**config.mk**
```make
export PLATFORM = asap7
export DESIGN_NAME = sum_accumulator_flat
export DESIGN_NICKNAME = d
export VERILOG_FILES = /design/src/rtl/sum_accumulator_if.sv /design/src/rtl/sum_accumulator.sv /design/src/flat_wrapper.sv
export SDC_FILE = /design/constraint.sdc
export NUM_CORES = 1
export LEC_CHECK = 0
export ABC_AREA = 1
export BUFFER_PORTS_ARGS = -buffer_cell BUFx4_ASAP7_75t_R
export CORE_UTILIZATION = 58
export CORNER = WC
export DETAILED_ROUTE_END_ITERATION = 7
export GPL_TIMING_DRIVEN = 1
export PLACE_DENSITY_LB_ADDON = 0.15
export SLEW_MARGIN = 20
export SYNTH_ARGS = -nofsm -noshare
export SYNTH_HDL_FRONTEND = slang
export SYNTH_SLANG_ARGS = --single-unit
```
**constraint.sdc**
```tcl
# times in ps, capacitances in fF
create_clock -name clk -period 585 [get_ports clk]
set_input_delay 58.5 -clock clk [delete_from_list [all_inputs] [get_ports clk]]
set_output_delay 58.5 -clock clk [all_outputs]
set_load 2 [all_outputs]
```
**src/rtl/sum_accumulator_if.sv**
```systemverilog
// -----------------------------------------------------------------------------
// sum_accumulator_if
// Groups the sample-input and byte-output handshakes of sum_accumulator.
//   sum_in/carry_in/in_valid/in_ready : 9-bit sample stream from the adder
//   out_data/out_valid/out_ready/out_last/out_ovf : 2-byte result stream
//   count : samples accepted in the current frame
// master : the side that produces samples and consumes result bytes
// slave  : the accumulator itself
// -----------------------------------------------------------------------------
interface sum_accumulator_if;
   logic [7:0] sum_in;
   logic       carry_in;
   logic       in_valid;
   logic       in_ready;
   logic [7:0] out_data;
   logic       out_valid;
   logic       out_ready;
   logic       out_last;
   logic       out_ovf;
   logic [7:0] count;

   modport master (
      output sum_in, carry_in, in_valid, out_ready,
      input  in_ready, out_data, out_valid, out_last, out_ovf, count
   );

   modport slave (
      input  sum_in, carry_in, in_valid, out_ready,
      output in_ready, out_data, out_valid, out_last, out_ovf, count
   );
endinterface

```
**src/rtl/sum_accumulator.sv**
```systemverilog
// -----------------------------------------------------------------------------
// sum_accumulator
// Accumulates N_SAMPLES 9-bit adder results ({carry, sum}) into a 16-bit
// total, then streams the total out low byte first, high byte second.
// A sticky flag reports whether the 16-bit total wrapped within the frame.
// Ports:
//   clk   : single clock, rising edge
//   rst   : synchronous active-high reset (priority over clear)
//   clear : synchronous frame abort, same effect as rst
//   bus   : sample/result handshakes (see sum_accumulator_if)
// -----------------------------------------------------------------------------
module sum_accumulator #(
   parameter int N_SAMPLES = 4
) (
   input logic              clk,
   input logic              rst,
   input logic              clear,
   sum_accumulator_if.slave bus
);

   typedef enum logic [1:0] {
      ACCUM   = 2'b00,
      SEND_LO = 2'b01,
      SEND_HI = 2'b10
   } state_t;

   localparam logic [7:0] LAST_COUNT = 8'(N_SAMPLES - 1);

   state_t      state_r;
   state_t      state_s;
   logic [15:0] acc_r;
   logic [15:0] acc_s;
   logic        ovf_r;
   logic        ovf_s;
   logic [7:0]  count_r;
   logic [7:0]  count_s;
   logic [16:0] sum_s;

   logic        in_ready_s;
   logic        out_valid_s;
   logic [7:0]  out_data_s;
   logic        out_last_s;
   logic        out_ovf_s;

   // Output decode from registered state; rst/clear gate only in_ready so an
   // aborting cycle can never also accept a sample.
   always_comb begin
      in_ready_s  = 1'b0;
      out_valid_s = 1'b0;
      out_data_s  = 8'h00;
      out_last_s  = 1'b0;
      out_ovf_s   = 1'b0;
      case (state_r)
         ACCUM: begin
            in_ready_s = !rst && !clear;
         end
         SEND_LO: begin
            out_valid_s = 1'b1;
            out_data_s  = acc_r[7:0];
            out_ovf_s   = ovf_r;
         end
         SEND_HI: begin
            out_valid_s = 1'b1;
            out_data_s  = acc_r[15:8];
            out_last_s  = 1'b1;
            out_ovf_s   = ovf_r;
         end
         default: begin
            in_ready_s  = 1'b0;
            out_valid_s = 1'b0;
         end
      endcase
   end

   // 17-bit sum so the carry out of bit 15 feeds the sticky wrap flag.
   always_comb begin
      sum_s = {1'b0, acc_r} + {8'h00, bus.carry_in, bus.sum_in};
   end

   // Next-state and datapath update.
   always_comb begin
      state_s = state_r;
      acc_s   = acc_r;
      ovf_s   = ovf_r;
      count_s = count_r;
      case (state_r)
         ACCUM: begin
            if (bus.in_valid && in_ready_s) begin
               acc_s   = sum_s[15:0];
               ovf_s   = ovf_r | sum_s[16];
               count_s = count_r + 8'd1;
               if (count_r == LAST_COUNT) begin
                  state_s = SEND_LO;
               end else begin
                  state_s = ACCUM;
               end
            end else begin
               state_s = ACCUM;
            end
         end
         SEND_LO: begin
            if (bus.out_ready) begin
               state_s = SEND_HI;
            end else begin
               state_s = SEND_LO;
            end
         end
         SEND_HI: begin
            if (bus.out_ready) begin
               state_s = ACCUM;
               acc_s   = 16'h0000;
               ovf_s   = 1'b0;
               count_s = 8'h00;
            end else begin
               state_s = SEND_HI;
            end
         end
         default: begin
            // Unreachable encoding: recover to an empty frame.
            state_s = ACCUM;
            acc_s   = 16'h0000;
            ovf_s   = 1'b0;
            count_s = 8'h00;
         end
      endcase
   end

   // State and datapath registers; rst and clear both abort the frame.
   always_ff @(posedge clk) begin
      if (rst || clear) begin
         state_r <= ACCUM;
         acc_r   <= 16'h0000;
         ovf_r   <= 1'b0;
         count_r <= 8'h00;
      end else begin
         state_r <= state_s;
         acc_r   <= acc_s;
         ovf_r   <= ovf_s;
         count_r <= count_s;
      end
   end

   assign bus.in_ready  = in_ready_s;
   assign bus.out_valid = out_valid_s;
   assign bus.out_data  = out_data_s;
   assign bus.out_last  = out_last_s;
   assign bus.out_ovf   = out_ovf_s;
   assign bus.count     = count_r;

endmodule

```
**src/flat_wrapper.sv**
```systemverilog
// flat-port wrapper written by rule: the top's interface ports become plain ports
module sum_accumulator_flat 
#(
   parameter int N_SAMPLES = 4
)
  (clk, rst, clear, bus_sum_in, bus_carry_in, bus_in_valid, bus_out_ready, bus_in_ready, bus_out_data, bus_out_valid, bus_out_last, bus_out_ovf, bus_count);
  sum_accumulator_if bus_i ();
  input logic clk;
  input logic rst;
  input logic clear;
  input wire logic [$bits(bus_i.sum_in)-1:0] bus_sum_in;
  input wire logic [$bits(bus_i.carry_in)-1:0] bus_carry_in;
  input wire logic [$bits(bus_i.in_valid)-1:0] bus_in_valid;
  input wire logic [$bits(bus_i.out_ready)-1:0] bus_out_ready;
  output wire logic [$bits(bus_i.in_ready)-1:0] bus_in_ready;
  output wire logic [$bits(bus_i.out_data)-1:0] bus_out_data;
  output wire logic [$bits(bus_i.out_valid)-1:0] bus_out_valid;
  output wire logic [$bits(bus_i.out_last)-1:0] bus_out_last;
  output wire logic [$bits(bus_i.out_ovf)-1:0] bus_out_ovf;
  output wire logic [$bits(bus_i.count)-1:0] bus_count;
  assign bus_i.sum_in = bus_sum_in;
  assign bus_i.carry_in = bus_carry_in;
  assign bus_i.in_valid = bus_in_valid;
  assign bus_i.out_ready = bus_out_ready;
  assign bus_in_ready = bus_i.in_ready;
  assign bus_out_data = bus_i.out_data;
  assign bus_out_valid = bus_i.out_valid;
  assign bus_out_last = bus_i.out_last;
  assign bus_out_ovf = bus_i.out_ovf;
  assign bus_count = bus_i.count;
  sum_accumulator #(.N_SAMPLES(N_SAMPLES)) u_core (.clk(clk), .rst(rst), .clear(clear), .bus(bus_i));
endmodule
```
==> reports/summary.md, run 1 <==
The cell sitting at the root of the clock tree is a BUFx2. The number of nets at the end of the flow is 299. Post-CTS timing repair inserted 0 buffers for setup. The clock drives 27 sinks. Max-cap violations in this run came to 0. The area of the placeable core is 50.04 sq um. The register area share after synthesis came out at 26.48%.

The area growth from synthesis to layout is 17.16%. Endpoint kind of the worst setup timing path: an output port. The logs give 0 for the number of setup violations in the final report and 0 for the number of buffers inserted for hold repair after clock tree synthesis. The final layout contains routed wiring with a total length of 569 um. Once detailed placement completed, the half-perimeter wirelength came to 477.2 um. Number of hold-slack violations in the final timing report: 0.

Cell type contributing the most total cell area after synthesis: DFFHQNx1. In the synthesized netlist, the cells that appear most often are 42 x INVx1, 27 x DFFHQNx1, 26 x NAND2x1, 20 x NOR2x1, 16 x OAI21x1. The routed layout has 2180 vias. The tools report the maximum buffer depth of the clock tree as 2.

Summed over all layers, the global routing overflow is 0. The mapped netlist covers 29.73 sq um. The critical path data arrival time is 431 ps, and the largest stage delay on the critical path is 115 ps. The final critical delay including setup and external delays is 489.0 ps, and the number of antenna repair diodes is 0. At the worst endpoint, the required time is 527 ps. The largest individual stage delay along the critical path comes from the cell DFFHQNx1. Timing would allow up to 2.045 GHz. The first global-routing pass estimated 946 um of wire.

The weighted congestion at the end of routability-driven global placement is 0.5321, and the flop and latch count out of synthesis is 27. The post-route netlist has 31.45% of its cells at a drive strength greater than 1. At the placement stage, the worst setup path has a slack of 113.5 ps. The clock network latency to the later pin of the worst-skew pair came out at 81 ps.

The dominant synthesized flop cell was DFFHQNx1. IR analysis of the VDD net gives a maximum drop of 1.130 mV. TritonCTS created 3 clock buffers.

The yosys synthesis warning count came out at 1. In the detailed route, the total length drawn on M4 is 45 um. The total iterations of the first detailed-routing run is 3, and the number of buffers inserted by port buffering is 33. Global routing consumed, on the M2 layer, 19.36% of the routing resources. The per-cell routed wire length was 1.699 um. Busiest metal layer after global routing: M2. The logs give 0 for the number of remaining DRC errors and 0.4704 uW for the leakage component of the power.

The global routing usage summed across all routing layers was 8.724%; the die width was 9.159 um. Ranked by total cell area, the synthesized netlist is headed by DFFHQNx1 26%, NAND2x1 7.7%, OAI21x1 6.3%. Via count normalized by instance count: 6.507. The tools report the M3 usage in global routing as 17.70%. Dividing the synthesized area by the synthesized cell count gives 0.1180 sq um. Clock-pin slew was measured on the worst setup and hold paths at 83 ps. The depth of the CTS H-tree was 1. M4 layer usage reported by global route: 2.490%. The count of fill cells added during filler insertion was 294. Headroom to the max-slew limit came out at 51.88%. The run gives 10.13 ps as the worst setup skew after layout. DRC marker count from the first detailed-route iteration: 37. The cell with the most instances after synthesis is INVx1.

The run gives 220 um as the M2 wire length. The run finished with clean final reports. The path class of the tightest hold or removal check is input port to register. For this design the ratio of total power to cell area is 2800 nW/um^2.

34 I/O pins were placed. The pin count of the biggest net entering global routing came out at 17. Setup repair after global routing left no endpoint under its margin. The final critical path takes up 83.59% of the cycle.

In this run, post-CTS repair resized a total of 0 instances. The floorplan step defined a die boundary enclosing 83.89 sq um. The aggregate negative setup slack is 0 ps. The path type of the worst setup path was register to output port. The max-slew violation count is 0, and the net count after synthesis is 267.

Walking the worst path, the cells encountered are INVx2 -> NAND2x1 -> INVx1 -> AO22x1 -> BUFx4. In this run the biggest area consumer among cell types represents 26.48% of the synthesized area. Counting every instance in the synthesized netlist gives 252. The chip height came out at 9.159 um. The worst setup path is launched from a register. For the number of unique standard cell types used by synthesis, the log shows 35.

Post-layout worst setup margin: 95.98 ps. Of all nets on the critical path, the largest fanout is 7. For the number of global-route vias before repair, the log shows 2117. The routed design uses 282 um of M3 wire. The number of antenna-violating nets in the routed design came out at 0. TritonCTS built the clock tree.

The share of async-settable or async-resettable flops after synthesis works out to 0%. For this configuration, the core starts out at a cell density of 59.41%. The initialized floorplan defines 26 standard-cell rows. The transition time at the pin with the least slew margin works out to 154.0 ps.
## path summary, 6_finish.rpt
path | slack, ps | endpoint | cells after the start | startpoint
min reg2reg | 82 | u_core.ovf_r | 1 | u_core.ovf_r
max | 96 | bus_out_data[0] | 5 | u_core.state_r[0]
max reg2reg | 96 | u_core.acc_r[10] | 10 | u_core.state_r[0]
min | 22 | u_core.state_r[0] | 3 | bus_out_ready
## metrics by stage
step	utilization [%]	std cells	instance area, sq um	hold WS, ps	power [uW]
6_report	69.61	335	34.83	21.85	97.54
5_1_grt	69.61	335	34.83	19.74	99.52
4_1_cts	69.61	335	34.83	22.59	97.51
3_5_place_dp	68.30	331	34.18	84.12	67.25
3_3_place_gp	68.30	331	34.18	83.89	67.07
2_1_floorplan	-	252	29.73	79.60	62.89
## flip-flops by register name (all words and copies together), names as in the netlist
name and flops:
u_core.acc_r 16, u_core.bus.count 8, u_core.ovf_r 1, u_core.state_r 2
## cells by family after synthesis
group / after synthesis / share of synthesized area (%)
AO/OA/AOI/OAI: 64 / 25.11
XOR/XNOR: 11 / 5.934
adder cells (fa/ha/maj): 3 / 1.569
buffers and inverters: 52 / 8.877
flip-flops: 27 / 26.48
AND/OR/NAND/NOR: 95 / 32.03
## cell usage in the layout (no fill, tap or decap), types with 4 or more instances in the layout
cell type,n
BUFx4,33
INVx1,42
OAI22x1,4
AOI21x1,13
XNOR2x2,4
OA21x2,7
NOR2x2,6
DFFHQNx1,27
NAND2x1,26
OAI21x1,16
AND3x1,7
OR3x1,6
NAND3x1,5
AO22x1,8
AND2x2,12
AO32x1,5
XOR2x2,7
NOR2x1,20
AO21x1,8
## metal layers
| metal | vias up | part of all wire [%] |
|---|---|---|
| M3 | 121 | 50 |
| M6 | 0 | 0 |
| M5 | 0 | 3.7 |
| M7 | - | 0 |
| M2 | 1146 | 39 |
| M4 | 30 | 7.9 |
| M1 | 883 | - |
## power by group
part / switching (uW) / internal [uW] / total [uW]
Combinational: 11.5 / 8.68 / 20.5
Sequential: 0.875 / 44.0 / 45.0
Clock: 14.4 / 17.6 / 32.0
Total: 26.7 / 70.4 / 97.5
## area by class of cell
class | instances | area [sq um] | area share, %
Sequential cell | 27 | 7.873 | 22.60
Multi-Input combinational cell | 173 | 19.22 | 55.17
Timing Repair Buffer | 33 | 3.368 | 9.669
Tap cell | 52 | 1.516 | 4.353
Inverter | 46 | 2.202 | 6.321
Clock buffer | 4 | 0.6561 | 1.884
## worst max-delay path: cells and delay by family, from the launching register on
family	cells	cell delay [ps]
AOI/OAI and AO/OA	1	55
buffers and inverters	3	126
and+or+nand+nor	1	53
DFF	1	115
No activity file was read; power rests on OpenSTA's default activity.
==> run 2: changes to the inputs <==
- CORE_UTILIZATION: 58 -> 52
- clock period: 585 -> 420 ps (I/O delays scaled with it)
==> run 2 against run 1 <==
The flow now finishes with violations (negative setup slack). Worst hold slack got worse by 12 ps. Flip-flop and latch count did not move. Highest routed layer unchanged. Clock skew fell by 2.0 ps. Largest power group unchanged. Utilization fell by 2.4 points. Die area rose by 9.0%. First-iteration DRC count rose by 43%. Clock-buffer cell count did not move. Register-to-register slack got worse by 97 ps. Power rose by 22%.
==> reports/summary.md, run 2 (synthesis results as in run 1) <==
The flow ran to the end, but the final reports show violations. The logs give 496.9 um (+4.1%) for the half-perimeter wire length of the detailed placement result and 0 (unchanged) for the number of antenna repair diodes. TritonCTS built the clock tree. The switching part of the total power works out to 29.93% (+2.5 points). The logs give 1 (+1) for the number of setup violations in the final report and 232 um (+5.5%) for the M2 wire length. For the pre-CTS worst setup slack, the log shows 8.285 ps (-105.2 ps). The tools report the maximum buffer depth of the clock tree as 2 (unchanged).

Path type of the worst setup path: register to register. The net switching power was 35.48 uW (+33%); the final global-route overflow total was 0 (unchanged). The global routing usage summed across all routing layers was 8.478% (-0.25 points); the effective utilization at floorplan was 54.33% (-5.1 points).

The internal power summed over all cells is 82.56 uW (+17%), and the part of the power in the clock network is 21.5% (-11 points). Number of hold-slack violations in the final timing report: 0 (unchanged). Maximum resistive drop on vdd: 1.307 mV (+16%). Transition time at the pin with the least slew margin: 75.93 ps (-78.06 ps). The number of maximum-capacitance violations was 0 (unchanged); the worst setup skew after layout was 8.177 ps (-1.957 ps).

The depth of the CTS H-tree is 1 (unchanged), and the maximum fanout encountered on the critical timing path is 8 (+1). The max-slew violation count is 0 (unchanged), and the via count normalized by instance count is 6.264 (-3.7%). The run gives 0 (unchanged) as the number of antenna-violating nets in the routed design.

The number of buffers inserted for hold repair after clock tree synthesis was 0 (unchanged); the chip height was 9.561 um (+4.4%). The power per cell area is 3223 nW/um^2 (+15%). Ranked by flip-flop count, first place goes to u_core.acc_r. The logs give 9.802 ps (-12.05 ps) for the worst hold margin and 3 (unchanged) for the clock buffer count from CTS.

STA classifies the critical path endpoint as a register. The number of sinks driven by the clock tree was 27 (unchanged). The total iterations of the first detailed-routing run was 2 (-1); the flip-flop count of the largest register, all copies and words added was 16 (unchanged).

The M3 usage in global routing is 17.76% (+0.064 points), and the clock transition at the registers of the reported paths is 72 ps (-10 ps). Per-cell routed wire length: 1.635 um (-3.8%). The final critical delay including setup and external delays is 420.4 ps, and the count of fill cells added during filler insertion is 300 (+2.0%). The length of routed M4 wiring was 43 um (-4.4%). The area of the placeable core came out at 54.72 sq um (+9.4%).

The run gives 67.23% (-2.4 points) as the utilization after layout. M4 layer usage reported by global route: 1.929% (-0.56 points). The startpoint identified for the worst hold timing path is clear. The run gives 2098 (-0.90%) as the number of global-route vias before repair. The worst reg-to-reg setup slack is -0.4 ps (-97 ps).

For the M2 demand-to-capacity share in global routing, the log shows 19.10% (-0.26 points). The worst setup path is launched from a register. From synthesis to final layout, the design area changed by 23.74%. The most frequent standard cell in the layout excluding fill and tap cells is INVx1. Dividing the final minimum period by the clock period gives 100.1%. The run gives 326 (+9.0%) as the number of nets at the end of the flow. The logs give 15 (-2) for the pin count of the biggest net entering global routing and 26.0% (+4.9 points) for the share of total power in combinational logic. The logs give 0 (unchanged) for the number of remaining DRC errors and 2280 (+4.6%) for the total number of vias.

For the portion of total power attributed to sequential cells, the log shows 52.5% (+6.4 points). The top cell types in the final layout, fill and taps aside, are 39 x INVx1, 33 x BUFx4, 27 x DFFHQNx1, 25 x NAND2x1. In this run the worst hold path is classified as input port to register. The weighted congestion at the end of routability-driven global placement is 0.5384 (+1.2%), and the routed wire length is 595 um (+4.6%). The run gives 475 ps (-51 ps) as the critical path required time. The die width came out at 9.561 um (+4.4%).

The tools report the global-route wire length before repair as 965 um (+2.0%). The top-level port count came out at 34 (unchanged). In this run the critical register-to-register path is launched from u_core.state_r[1]. The leakage component of the power was 0.5198 uW (+11%); the fraction of layout instances using a drive strength above 1 was 38.71% (+7.3 points). For this run, the top clock speed supported by timing is 2.379 GHz. The number of buffers inserted by port buffering was 33 (unchanged); the worst slew margin relative to its limit was 76.27% (+24 points). The logs give 77 ps (-4 ps) for the clock network latency to the later pin of the worst-skew pair and 91.41 sq um (+9.0%) for the full die area. Tracing the worst setup path back leads to its startpoint at u_core.state_r[1]. The post-layout worst setup margin was -0.3804 ps (-96.36 ps). Setup repair after global routing could not meet its margin everywhere. The tools report the M3 wire length as 304 um (+7.8%).

Critical path data arrival time: 476 ps (+45 ps). In this run the clock root is driven by a BUFx2. The checks that failed: negative setup slack. The site row count was 27 (+3.8%).

The layer flagged by global routing as most heavily used is M2. For the DRC marker count from the first detailed-route iteration, the log shows 53 (+43%).
==> run 2: cell types whose count changed in the layout (fill, tap and decap cells not counted), moves of 3 or more <==
cell	delta
BUFx2	+17
BUFx3	+10
INVx1	-3
INVx2	+3
==> run 2: layer usage <==
metal,vias to the layer above,share of wire (%)
M7,-,0
M1,937,-
M4,21,7.2
M3,116,51
M2,1206,39
M5,0,2.5
M6,0,0
==> run 2: critical path, stage by stage, from the launching register on <==
cell and delay, ps:
DFFHQNx1 111, BUFx3 39, AND2x4 28, INVx2 9, AO21x2 42, NAND2x2 31
NAND2x2 25, INVx5 15, NOR2x2 28, INVx8 26, OAI21x1 22, AOI21x1 21
==> run 2: final timing paths <==
| path | to | cells after the start |
|---|---|---|
| setup reg to reg | u_core.bus.count[7] | 11 |
| hold / removal | u_core.state_r[0] | 3 |
| hold reg to reg | u_core.ovf_r | 1 |
| setup / recovery | u_core.bus.count[7] | 11 |
==> run 2: layout make-up <==
type	instances	area [sq um]	share of cell area, %
clock buffers	4	0.2916	0.7927
well taps	54	1.575	4.281
flip-flops and latches	27	7.873	21.40
repair buffers	60	5.526	15.02
inverters	46	2.245	6.104
multi-input cells	173	19.27	52.40
==> run 2: per-stage QoR <==
step / setup TNS, ps / area [sq um] / power (uW) / instances
6_report: -0.3804 / 36.79 / 118.6 / 364
4_1_cts: -2.269 / 36.10 / 118.2 / 356
3_5_place_dp: 0 / 35.27 / 94.68 / 347
3_3_place_gp: 0 / 35.27 / 94.65 / 347
5_1_grt: -196.1 / 36.79 / 121.6 / 364
2_1_floorplan: -79.55 / 29.73 / 87.42 / 252
==> run 2: power groups by stage <==
| stage | registers [uW] | clock network [uW] | logic (uW) |
|---|---|---|---|
| 2_1_floorplan | 64.9 | 0 | 22.5 |
| 3_3_place_gp | 64.8 | 0 | 29.9 |
| 3_5_place_dp | 64.8 | 0 | 29.9 |
| 4_1_cts | 62.3 | 25.7 | 30.2 |
| 5_1_grt | 62.4 | 26.9 | 32.3 |
| 6_report | 62.3 | 25.5 | 30.8 |
==> run 2: what timing repair did <==
item	4_1_cts	5_1_grt
setup endpoints to repair	8	24
gates resized for setup	7	4
setup buffers	5	8
pin swaps	2	14
==> run 3: changes to the inputs <==
- SETUP_SLACK_MARGIN: unset -> 15.0
- clock period: 420 -> 370 ps (I/O delays scaled with it)
==> run 3 against run 2 <==
The flow still finishes with violations (negative setup slack). Clock power rose by 98%. Worst hold slack better by 8.2 ps. Final area up 11%. Sequential share of layout area decreased by 2.2 points. Power grew 35%. Critical path depth fell by 1. Critical endpoint is now u_core.acc_r[14]. Largest cell class unchanged.
==> reports/summary.md, run 3 (synthesis results as in run 1) <==
The cell at the slowest stage of the critical path was DFFHQNx1. The fraction of layout instances using a drive strength above 1 works out to 47.66% (+9.0 points). The run gives 74.85% (+7.6 points) as the utilization after layout. The run gives 1.855 mV (+42%) as the maximum resistive drop on vdd. The logs give 45 um (+4.7%) for the length of routed M4 wiring and 0 (unchanged) for the number of maximum-capacitance violations. The clock transition at the registers of the reported paths was 83 ps (+11 ps); the worst slew margin relative to its limit was 74.04% (-2.2 points). The via count normalized by instance count is 6.109 (-2.5%). The transition time at the pin with the least slew margin works out to 83.06 ps (+7.138 ps). The flip-flop count of the largest register, all copies and words added was 16 (unchanged); the weighted congestion at the end of routability-driven global placement was 0.5655 (+5.0%). The internal power summed over all cells was 115.7 uW (+40%).

The run gives 8.476% (about the same) as the global routing usage summed across all routing layers. The cell family contributing the most delay on the critical path is simple AND/OR/NAND/NOR gates. Total buffers and inverters traversed by the critical path: 3 (-1). The number of buffers inserted by port buffering was 33 (unchanged).

The global-route wire length before repair was 982 um (+1.8%). Critical path launch point type: a register. The number of global-route vias before repair is 2246 (+7.1%), and the number of setup violations in the final report is 37 (+36). The run gives 3 (unchanged) as the clock buffer count from CTS. The worst hold path begins at clear. The run gives 428 ps (-48 ps) as the critical path required time. The class of the tightest hold or removal check is input port to register.

TritonCTS built the clock tree. Leaving out fill and tap cells, the most frequent cell in the layout is BUFx2. The ratio of final minimum period to clock period was 113.9% (+14 points); the largest stage delay on the critical path was 106 ps (-4 ps). The total number of vias was 2419 (+6.1%); the die width was 9.561 um (unchanged). The switching part of the total power is 27.18% (-2.7 points), and the effective utilization at floorplan is 54.33% (unchanged).

The tools report the M3 wire length as 311 um (+2.3%). The logs give 27 (unchanged) for the site row count and 617 um (+3.7%) for the routed wire length. The area of the placeable core was 54.72 sq um (unchanged); the per-cell routed wire length was 1.558 um (-4.7%). Number of antenna repair diodes: 0 (unchanged). The final global-route overflow total was 0 (unchanged). The run finished, with violations left. Setup repair after global routing could not meet its margin everywhere.

The worst setup skew after layout was 11.58 ps (+3.401 ps); the full die area was 91.41 sq um (unchanged). The critical path data arrival time was 479 ps (+4 ps). Traced cell by cell, the critical path runs through BUFx3 -> OR3x1 -> AND2x4 -> NAND2x2 -> NAND2x2 -> INVx5 -> NOR2x2 -> INVx8 -> OAI21x1 -> NOR2x2. The aggregate negative setup slack was -1164 ps (-1164 ps). The tools report the DRC marker count from the first detailed-route iteration as 25 (-53%). The M2 wire length came out at 244 um (+5.2%). The tools report the clock network latency to the later pin of the worst-skew pair as 81 ps (+5 ps). Power per cell area: 3901 nW/um^2 (+21%).

The most critical setup path has its startpoint at u_core.state_r[1]. The half-perimeter wire length of the detailed placement result was 501.6 um (+0.95%). The run gives 31.5% (+10 points) as the part of the power in the clock network. The final critical delay including setup and external delays is 421.5 ps (+1.106 ps).

The register ranked first by flip-flop count is u_core.acc_r. The maximum fanout encountered on the critical timing path is 8 (unchanged). Max-slew violation count: 0 (unchanged). The maximum buffer depth of the clock tree was 2 (unchanged).

Clock tree synthesis selected as its root buffer the cell BUFx2. The number of antenna-violating nets in the routed design was 0 (unchanged); the leakage component of the power was 0.6385 uW (+23%). The critical path is of the register to register type.

The startpoint identified for the worst register-to-register timing path is u_core.state_r[1]. Compared with the post-synthesis result, the final layout area differs by 37.76%. For the number of sinks driven by the clock tree, the log shows 27 (unchanged).

The chip height came out at 9.561 um (unchanged). In the layout the commonest cells are 46 x BUFx2, 38 x INVx1, 27 x DFFHQNx1, 24 x NAND2x1, 21 x BUFx4. The number of remaining DRC errors is 0 (unchanged).

Endpoint kind of the worst setup timing path: a register. The number of hold-slack violations in the final timing report was 0 (unchanged). The run gives 43.43 uW (+22%) as the net switching power.

The checks that failed: negative setup slack. For the top-level port count, the log shows 34 (unchanged). The portion of total power attributed to sequential cells was 44.3% (-8.2 points). Pin count of the biggest net entering global routing: 17 (+2). The logs give 1 (unchanged) for the depth of the CTS H-tree and 24.2% (-1.8 points) for the share of total power in combinational logic. The post-layout worst setup margin is -51.49 ps (-51.11 ps). The number of nets at the end of the flow was 358 (+9.8%); the upper clock frequency limit was 2.373 GHz (-0.26%). The tools report the total iterations of the first detailed-routing run as 2 (unchanged).
==> run 3: power by group through the flow <==
stage | logic (uW) | clock network [uW] | registers, uW
after floorplan | 25.6 | 0 | 73.7
after global placement | 37.1 | 0 | 73.5
after detailed placement | 37.4 | 0 | 73.5
after CTS | 38.2 | 50.7 | 70.8
after global routing | 40.3 | 51.6 | 70.9
final | 38.6 | 50.4 | 70.7
==> run 3: path summary, 6_finish.rpt <==
check	to	slack, ps	depth (start not counted)
setup / recovery	u_core.acc_r[14]	-51	10
hold / removal	u_core.state_r[1]	18	4
setup reg to reg	u_core.acc_r[14]	-51	10
hold reg to reg	u_core.ovf_r	81	1
==> run 3: worst min-delay path: cells and delay by family <==
family | cells | cell delay [ps]
AO/OA/AOI/OAI | 1 | 25
buffers and inverters | 2 | 59
AND/OR/NAND/NOR | 1 | 16
==> run 3: cell type report <==
class                   count  area (sq um)
inverters                  46         2.318
well taps                  54         1.575
repair buffers             92         8.748
flip-flops and latches     27         7.873
clock buffers               4        0.6561
fillers                   285         13.76
multi-input cells         173         19.79
==> run 3: metal layers <==
layer	up-vias	part of all wire [%]	global-route usage [%]
M5	0	2.4	1.727
M7	-	0	0
M1	1001	-	-
M4	20	7.3	2.021
M3	106	50	17.90
M6	0	0	0
M2	1292	40	19.03
==> run 3: metrics by stage <==
stage	cell area (sq um)	hold slack (ps)	std cells	total power [uW]	setup WS, ps
after floorplan	29.80	65.33	252	99.28	-61.49
final	40.96	18.05	396	159.8	-51.49
after global routing	40.96	18.68	396	162.7	-62.76
after global placement	38.00	82.97	382	110.6	-17.99
after CTS	40.27	19.08	395	159.7	-45.83
after detailed placement	38.00	82.71	382	110.8	-21.16
==> run 3: what timing repair did <==
| item | 4_1_cts | 5_1_grt |
|---|---|---|
| hold endpoints to repair | 1 | 0 |
| setup endpoints to repair | 38 | 38 |
| resized for setup | 42 | 18 |
| setup buffers | 8 | 3 |
| hold buffers | 1 | 0 |
| pin swaps | 13 | 9 |
